==> src/rtl/hazard_sb.sv <==
// Load-use stall unit for decode: matches decode operands against in-flight load
// destinations and holds a registered, self-extending stall until they reach writeback.
module hazard_sb #(
  parameter  int NUM_STAGES = 3,
  parameter  int NUM_RF     = 2,
  parameter  int ADDR_W     = 4,
  parameter  int STAT_W     = 16,
  localparam int CNT_W      = $clog2(NUM_STAGES + 1)
) (
  input  logic                                iw_clk,
  input  logic                                iw_rst_n,
  input  logic                                iw_flush,
  input  logic                                iw_hold,
  input  logic                                iw_stat_clr,
  input  logic [NUM_STAGES*NUM_RF-1:0]        iw_stg_ld,
  input  logic [NUM_STAGES*NUM_RF*ADDR_W-1:0] iw_stg_tgt,
  input  logic                                iw_dec_valid,
  input  logic [NUM_RF*ADDR_W-1:0]            iw_dec_src,
  input  logic [NUM_RF-1:0]                   iw_dec_src_re,
  input  logic [NUM_RF*ADDR_W-1:0]            iw_dec_tgt,
  input  logic [NUM_RF-1:0]                   iw_dec_tgt_re,
  output logic                                ow_stall,
  output logic [CNT_W-1:0]                    ow_stall_cnt,
  output logic [NUM_STAGES-1:0]               ow_hz_stage,
  output logic [STAT_W-1:0]                   ow_stall_total
);

  logic [NUM_STAGES-1:0] hz;
  logic [CNT_W-1:0]      req;
  logic [CNT_W-1:0]      cnt, cnt_dec, cnt_nxt;
  logic                  stall_q;
  logic [NUM_STAGES-1:0] hz_q;
  logic [STAT_W-1:0]     total_q;

  // Per-stage hazard mask and the deepest stall it demands. Scanning oldest to
  // youngest lets the youngest matching stage (longest wait) win.
  always_comb begin
    // NOTE: every variable gets a default before any conditional write so no latch is inferred.
    hz  = '0;
    req = '0;
    for (int s = NUM_STAGES - 1; s >= 0; s--) begin
      for (int r = 0; r < NUM_RF; r++) begin
        if (iw_dec_valid && iw_stg_ld[s*NUM_RF + r] &&
            ((iw_dec_src_re[r] &&
              iw_dec_src[r*ADDR_W +: ADDR_W] == iw_stg_tgt[(s*NUM_RF + r)*ADDR_W +: ADDR_W]) ||
             (iw_dec_tgt_re[r] &&
              iw_dec_tgt[r*ADDR_W +: ADDR_W] == iw_stg_tgt[(s*NUM_RF + r)*ADDR_W +: ADDR_W])))
          hz[s] = 1'b1;
      end
      if (hz[s]) req = CNT_W'(NUM_STAGES - s);
    end
  end

  // A running stall only ever gets extended by a new hazard, never shortened.
  always_comb begin
    cnt_dec = (cnt == '0) ? '0 : cnt - 1'b1;
    if (iw_flush)     cnt_nxt = '0;
    else if (iw_hold) cnt_nxt = cnt;
    else              cnt_nxt = (cnt_dec > req) ? cnt_dec : req;
  end

  always_ff @(posedge iw_clk or negedge iw_rst_n) begin
    if (!iw_rst_n) begin
      cnt     <= '0;
      stall_q <= 1'b0;
      hz_q    <= '0;
      total_q <= '0;
    end else begin
      // NOTE: sequential state uses non-blocking assignments so all registers update from pre-edge values.
      cnt     <= cnt_nxt;
      stall_q <= (cnt_nxt != '0);
      if (iw_flush)     hz_q <= '0;
      else if (!iw_hold) hz_q <= hz;
      // Statistic clear overrides hold and flush; the count saturates instead of wrapping.
      if (iw_stat_clr)
        total_q <= '0;
      else if (!iw_hold && !iw_flush && cnt != '0 && total_q != '1)
        total_q <= total_q + 1'b1;
    end
  end

  assign ow_stall       = stall_q;
  assign ow_stall_cnt   = cnt;
  assign ow_hz_stage    = hz_q;
  assign ow_stall_total = total_q;

endmodule

==> config.mk <==
export PLATFORM = asap7
export DESIGN_NAME = hazard_sb
export DESIGN_NICKNAME = d
export VERILOG_FILES = /design/src/rtl/hazard_sb.sv
export SDC_FILE = /design/constraint.sdc
export NUM_CORES = 1
export LEC_CHECK = 0
export BUFFER_PORTS_ARGS = -buffer_cell BUFx2_ASAP7_75t_R
export CAP_MARGIN = 20
export CORE_MARGIN = 2.5
export CORE_UTILIZATION = 51
export CORNER = BC
export DETAILED_ROUTE_END_ITERATION = 6
export PLACE_DENSITY = 0.81
export SLEW_MARGIN = 40
export SYNTH_ARGS = -nofsm -noshare
export SYNTH_HDL_FRONTEND = slang
export SYNTH_SLANG_ARGS = --single-unit
==> constraint.sdc <==
# times in ps, capacitances in fF
create_clock -name iw_clk -period 299 [get_ports iw_clk]
set_clock_uncertainty 10 [all_clocks]
set_input_delay 59.8 -clock iw_clk [delete_from_list [all_inputs] [get_ports iw_clk]]
set_output_delay 59.8 -clock iw_clk [all_outputs]
set_load 5 [all_outputs]
Word level (Yosys, flattened, before mapping)
Cells that the tools add are included.
Word-level totals
  output and inout port bits: 22
  bits of input ports: 56
  register bits after elaboration: 22
  logic and storage cells: 77
Operators by class
  magnitude comparators: 1
  equal/unequal tests: 14
  muxes and demuxes: 17
  add/subtract/negate cells: 2
  reductions and logical operators: 39
Operators with widths (count)
  $eq 4x4->1: 12
  $mux 16: 2
  $logic_and 1x1->1: 27
  $add 16x1->16 const B: 1
  $ne 16x16->1 const B: 1
  $mux 2: 6
  $mux 1: 7
  $logic_or 1x1->1: 6
  $mux 3: 2
  $reduce_bool 2->1: 3
  $gt 2x2->1: 1
  $logic_not 1->1: 2
  $logic_not 2->1: 1
  $ne 2x2->1 const B: 1
  $sub 2x1->2 const B: 1

Logic depth before layout (Yosys ltp)
Gate-level depths: netlist (run 1).
  depth after elaboration: 14
  gate-level depth with buffers: 6
  depth with buffers taken out: 6

Worst setup path after synthesis (run 1)
OpenSTA, ideal clock, no wires.
  path type: flip-flop to flip-flop
  from: register total_q[2], in the netlist ow_stall_total[2]
  to: register total_q[14], in the netlist ow_stall_total[14]
  data arrival time: 208.0 ps
  path buffers: 0
  library setup time: 14.6 ps
  cell stages (with the launch flop): 7
  clock period less this slack: 232.6 ps
  setup slack: 66.4 ps
  required time: 274.4 ps
  cells stage by stage: DFFASRHQNx1 -> OR3x1 -> OR5x1 -> OR4x1 -> OR3x1 -> XNOR2x1 -> AND2x4
On the way
  word-level cells in the longest chain between the ends: 3
  elaborated cells between the ends (all ways): 6
  those cells by class: 1 x add/sub; 1 x eq/ne; 2 x mux; 2 x reduce/logical
Ends and longest elaborated chain
  start, declared: line 33  | logic [STAT_W-1:0] total_q;
  start signal, assigned: line 78  | total_q <= total_q + 1'b1;
  $add 16x1->16 / $ne 16x16->1 (equally long branches): line 78, 77
  $mux 16 / $logic_and 1x1->1 (equally long branches): line 77  | else if (!iw_hold && !iw_flush && cnt != '0 && total_q != '1)
  $mux 16 / $reduce_bool 2->1 (equally long branches)
Parallel ways exist; a longest one is shown, timed or not. The select of a mux whose other input is x is not followed.
A chain may end at the register's enable or synchronous reset.

Worst setup path in the final report (run 1)
Ends and elaborated chain as after synthesis.

==> impl_metrics.toml, run 1 <==
[run_status]
outcome = "complete, no violations"

[synth]
yosys_register_bits = 22
synthCells = 197
syn_area_um2 = 27.3
yosysWarningCount = 1
postSynthAreaPerCell_um2 = 0.139
postSynth.topFlopCell = "DFFASRHQNx1"
synth_async_sr_flop_share_pct = 100
ys_types = 23
synth_sequential_area_ratio_pct = 30.5

[power_and_ir_drop]
power.ir.vdd_worst_uv = 1980
power.density_cell_area_mw_per_mm2 = 5880
p_leak_nw = 21.6
total_power_mw = 0.210

[place]
post_place_setup_slack_ps = 59.1
finalWeightedCongestion = 0.533
dpl.hpwl_um = 603
place.port_buffers = 77
detailed_place.area_um2 = 35.2

[cts]
tritoncts.num_buffers = 3
ctsLongestPathBuffers = 2
clkSinkCount = 22
clk_latency_ps = 35
clk_pin_slew_worst_paths_ps = 27
cts_repair_resize_count = 0
cts_hold_repair.buffers = 0
postCtsSetupRepairBufs = 0
cts-htree-levels = 1
cts.root.buffer_cell = "BUFx2"
cts_tree = "built"

[timing]
timing.fmax_mhz = 4070
report.final.slew_viol_count = 0
slew_headroom_pct = 76.1
worst-slew-pin-transition_ps = 76.5
tns_ps = 0
rsz0062_at_grt = "false"
layout_min_cycle_time_ps = 246
fin_worst_hold_slack_ps = 16.8
final_hold_viol_count = 0
post-route-worst-setup-slack_ps = 53.3
final_min_period_over_clock_period_pct = 82.2
timing.final.setup_violations = 0

[drt]
m4RoutedLength_um = 139
postRouteWirelength_um = 659
first_iter_violations = 59
route.top_layer_used = "M5"
routedWlPerCell_um = 1.89
m3WireLength_um = 277
drt_pre_antenna_iters = 2
m2_length_um = 194
dr_total_vias = 2121
drc_errors = 0
postRouteAntennaNets = 0
route.detailed.vias_per_inst = 6.08

[finish]
seq_area_um2 = 8.34
fill_cells = 294
final_net_count = 354
final_design_area_no_fill_um2 = 35.6
drive_gt1_share_pct = 51.9
area.growth.synth_to_final_pct = 30.3
num_antenna_cells = 0
multi_input_area_um2 = 17.7

[global_route]
residual_overflow_from_global_routing = 0
grt_use_total_pct = 5.27
grt_max_degree = 23
number_of_global_route_vias_before_repair = 2134
grt_pass1_wl_mm = 1.01

[run]
number_of_max_cap_violations = 0

[floorplan]
floorplan.io_pins = 78
dieArea_um2 = 152
floorplan.rows = 26
chipHeight_um = 12.3
placeableCoreArea_um2 = 50.8
dieWidth_um = 12.3
floorplan.initialDensity_pct = 53.8

[worst_setup_path]
crit_family = "simple AND/OR/NAND/NOR gates"
worstSetupEndpointType = "flop"
master_of_the_slowest_instance_on_the_critical_path = "DFFASRHQNx1"
crit_arrival_ps = 259
worstSetupStartpointType = "flop"
crit_path_cells = "OR3x1 > OR5x1 > OR4x1 > OR3x1 > XNOR2x1 > AND2x4"
path_max_fanout = 5
critPathBufInv = 0
cp_dominant_cell_by_count = "OR3x1"
critical_path_class = "flop to flop"
crit_required_ps = 312
worst_path_largest_cell_delay_ps = 57

[hold_path]
worstHoldPathType = "primary input to flop"
-- worst register-to-register path, stage by stage, from the launching register on --
cell,delay (ps)
DFFASRHQNx1,57
OR3x1,33
OR5x1,42
OR4x1,37
OR3x1,29
XNOR2x1,12
AND2x4,15
-- registers in the layout, summed over array words and instances (netlist names) --
register	count
ow_hz_stage	3
ow_stall	1
ow_stall_cnt	2
ow_stall_total	16
-- path summary, 6_finish.rpt --
path                                            to               start  cells past startpoint  slack (ps)
max in group asynchronous        ow_stall_total[0]            iw_rst_n                      1         243
worst max-delay path            ow_stall_total[14]   ow_stall_total[2]                      6          53
worst min-delay path            ow_stall_total[15]         iw_stat_clr                      2          17
min in group asynchronous       ow_stall_total[10]            iw_rst_n                      1          20
worst min register to register  ow_stall_total[15]  ow_stall_total[15]                      1          35
worst max register to register  ow_stall_total[14]   ow_stall_total[2]                      6          53
-- routing by layer --
layer,up-vias,global-route usage [%]
M5,0,2.47
M4,32,5.37
M2,1103,8.72
M7,-,0
M1,843,-
M3,143,9.68
M6,0,0
-- report_power, final --
part           switching, mW  internal [mW]
Combinational         0.0329         0.0523
Sequential          0.000647         0.0612
Clock                 0.0338         0.0287
-- stage by stage --
| step | utilization, % | std cells |
|---|---|---|
| after floorplan | - | 218 |
| after global placement | 69.4 | 345 |
| after detailed placement | 69.4 | 345 |
| after CTS | 70.1 | 349 |
| after global routing | 70.1 | 349 |
| final | 70.1 | 349 |
-- kinds of logic (layout without fill, tap and decap cells) --
group / Yosys count / count (layout) / synth area share, %
AOI/OAI and AO/OA: 19 / 19 / 7.63
xor gates and xnor gates: 53 / 53 / 31.1
buffers and inverters: 28 / 107 / 4.69
DFF: 22 / 22 / 30.5
other: 1 / 22 / 0.160
and+or+nand+nor: 74 / 74 / 25.9
-- cells in the final DEF (no fill, tap or decap) --
| master | synthesis | routed |
|---|---|---|
| AND2x2 | 7 | 7 |
| AND2x4 | 1 | 1 |
| AND3x1 | 17 | 17 |
| AND4x1 | 4 | 4 |
| AND5x1 | 8 | 8 |
| AO21x1 | 2 | 2 |
| AOI21x1 | 3 | 3 |
| BUFx2 | 2 | 80 |
| BUFx8 | 0 | 1 |
| DFFASRHQNx1 | 22 | 22 |
| INVx1 | 26 | 26 |
| NAND2x1 | 7 | 7 |
| NOR2x1 | 2 | 2 |
| NOR3x1 | 1 | 1 |
| OA211x2 | 3 | 3 |
| OA21x2 | 5 | 5 |
| OAI21x1 | 6 | 6 |
| OR2x2 | 5 | 5 |
| OR3x1 | 12 | 12 |
| OR4x1 | 8 | 8 |
| OR5x1 | 2 | 2 |
| TIEHIx1 | 1 | 22 |
| XNOR2x1 | 1 | 1 |
| XNOR2x2 | 52 | 52 |
-- layout make-up --
class	count	area share (%)
tie	22	2.70
inverter	26	3.19
multi-input combinational	146	49.6
clock buffer	4	1.10
tap	52	4.26
sequential	22	23.4
timing repair buffer	77	15.8
-- cell usage after synthesis, types with 4 or more instances --
| cell type | n | area (µm²) |
|---|---|---|
| XNOR2x2 | 52 | 8.34 |
| INVx1 | 26 | 1.14 |
| DFFASRHQNx1 | 22 | 8.34 |
| AND3x1 | 17 | 1.49 |
| OR3x1 | 12 | 1.05 |
| AND5x1 | 8 | 0.933 |
| OR4x1 | 8 | 0.816 |
| AND2x2 | 7 | 0.612 |
| NAND2x1 | 7 | 0.612 |
| OAI21x1 | 6 | 0.700 |
| OA21x2 | 5 | 0.510 |
| OR2x2 | 5 | 0.437 |
| AND4x1 | 4 | 0.408 |
Note: power is estimated with default switching activity, not from simulation.
==> inputs of run 2 (changes only) <==
- CORE_UTILIZATION: 51 -> 46
- PLACE_DENSITY: 0.81 -> 0.77
- clock period: 299 -> 220 ps (I/O delays scaled with it)
==> impl_metrics.toml, run 2 (synthesis results as in run 1) <==
[floorplan]
dieWidth_um = 12.7
chipHeight_um = 12.7
placeableCoreArea_um2 = 55.9
floorplan.rows = 27
dieArea_um2 = 162
floorplan.initialDensity_pct = 48.9
floorplan.io_pins = 78

[timing]
rsz0062_at_grt = "true"
slew_headroom_pct = 75.7
fin_worst_hold_slack_ps = 2.14
layout_min_cycle_time_ps = 227
worst-slew-pin-transition_ps = 77.7
report.final.slew_viol_count = 0
final_hold_viol_count = 0
timing.fmax_mhz = 4410
final_min_period_over_clock_period_pct = 103
timing.final.setup_violations = 6
post-route-worst-setup-slack_ps = -6.70

[finish]
finish.cell_count_without_fillers = 371
area.growth.synth_to_final_pct = 36.5
most_used_cells_in_the_layout_excluding_fill_and_tap_cells = "BUFx2, XNOR2x2, INVx1"
fill_cells = 312
final_design_area_no_fill_um2 = 37.3
num_antenna_cells = 0
mostFrequentLayoutCell = "BUFx2"
final_net_count = 374
largest_reg_flops = 16
drive_gt1_share_pct = 54.9

[power_and_ir_drop]
power.ir.vdd_worst_uv = 1970
p_leak_nw = 24.4
total_power_mw = 0.269
power.density_cell_area_mw_per_mm2 = 7210

[worst_setup_path]
worstSetupStartpointType = "flop"
crit_path_cells = "OR3x1 > OR5x1 > OR4x1 > OR3x1 > XNOR2x1 > AND2x4"
crit_required_ps = 236
r2r_start = "ow_stall_total[2]"
master_of_the_slowest_instance_on_the_critical_path = "DFFASRHQNx1"
rr_worst_depth = 6
critical_path_class = "flop to flop"
cp_dominant_cell_by_count = "OR3x1"
worst_path_largest_cell_delay_ps = 47
critPathBufInv = 0
crit_arrival_ps = 243
path_max_fanout = 4
crit_family = "simple AND/OR/NAND/NOR gates"
crit-reg2reg-capture = "ow_stall_total[14]"
rrSetupSlack_ps = -7
worstSetupEndpointType = "flop"

[global_route]
residual_overflow_from_global_routing = 0
number_of_global_route_vias_before_repair = 2272
grt_max_degree = 23
grt_use_total_pct = 5.03
grt_pass1_wl_mm = 1.06

[place]
finalWeightedCongestion = 0.557
dp.cells = 365
dpl.hpwl_um = 623
place.port_buffers = 77
detailed_place.area_um2 = 36.9

[hold_path]
worstHoldPathType = "primary input to asynchronous set/reset pin"

[drt]
postRouteWirelength_um = 687
dr_total_vias = 2173
drt_pre_antenna_iters = 4
first_iter_violations = 40
postRouteAntennaNets = 0
routedWlPerCell_um = 1.85
route.detailed.vias_per_inst = 5.86
drc_errors = 0

[cts]
cts_tree = "built"
cts_repair_resize_count = 0
ctsLongestPathBuffers = 2
clk_pin_slew_worst_paths_ps = 28
clkSinkCount = 22
cts-htree-levels = 1
clk_latency_ps = 36
tritoncts.num_buffers = 3
cts.root.buffer_cell = "BUFx2"

[run_status]
violations = "setup timing"
outcome = "finished with violations"

[run]
number_of_max_cap_violations = 0
==> run 2: changes by cell type in the layout (fill, tap and decap cells not counted) <==
cell   delta
BUFx3    +19
BUFx2     +1
BUFx8     -1
INVx3     +1
==> run 2: area by class of cell <==
type	instances	area [µm²]	area share, %
Clock buffer	3	0.219	0.586
Clock inverter	1	0.0729	0.195
Inverter	26	1.14	3.05
Multi-Input combinational cell	146	17.7	47.3
Sequential cell	22	8.34	22.3
Tap cell	54	1.57	4.22
Tie cell	22	0.962	2.58
Timing Repair Buffer	97	7.35	19.7
==> run 2: where the power goes <==
| part | switching, mW | total (mW) | internal [mW] | leakage, nW |
|---|---|---|---|---|
| Clock | 0.0472 | 0.0684 | 0.0212 | 0.179 |
| Sequential | 0.000673 | 0.0838 | 0.0832 | 2.19 |
| Combinational | 0.0451 | 0.117 | 0.0717 | 22.1 |
| Total | 0.0929 | 0.269 | 0.176 | 24.4 |
==> run 2: metrics by stage <==
| step | setup TNS [ps] | setup WS (ps) | utilization (%) |
|---|---|---|---|
| 2_1_floorplan | -39.2 | -12.1 | - |
| 3_3_place_gp | -0.813 | -0.813 | 66.0 |
| 3_5_place_dp | -3.31 | -3.31 | 66.0 |
| 4_1_cts | -9.96 | -5.52 | 66.6 |
| 5_1_grt | -63.6 | -10.2 | 66.8 |
| 6_report | -17.2 | -6.70 | 66.8 |
==> run 2: repair_timing <==
item / in CTS / in global routing
hold endpoints to repair: 0 / 1
setup buffers: 1 / 0
pin swaps: 3 / 5
hold buffers: 0 / 1
setup endpoints to repair: 4 / 11
==> run 2: per-layer routing <==
layer  track usage, %  routed length [µm]  up-vias
M1                  -                   -      884
M2               8.78                 227     1098
M3               9.15                 287      153
M4               4.74                 129       36
M5               2.30                  42        2
M6                  0                   0        0
M7                  0                   0        -
==> run 2: worst max path at each step <==
stage                     slack, ps         startpoint  cells after the start            endpoint
after floorplan                 -12  ow_stall_total[2]                      6  ow_stall_total[14]
after global placement         -0.8  ow_stall_total[4]                      6  ow_stall_total[14]
after detailed placement         -3  ow_stall_total[2]                      6  ow_stall_total[14]
after CTS                        -6  ow_stall_total[2]                      6  ow_stall_total[14]
after global routing            -10  ow_stall_total[4]                      6  ow_stall_total[14]
final                            -7  ow_stall_total[2]                      6  ow_stall_total[14]
==> run 2: worst register-to-register path: stages (launching register included) <==
cell         delay, ps
DFFASRHQNx1         47
OR3x1               30
OR5x1               42
OR4x1               35
OR3x1               28
XNOR2x1             11
AND2x4              15
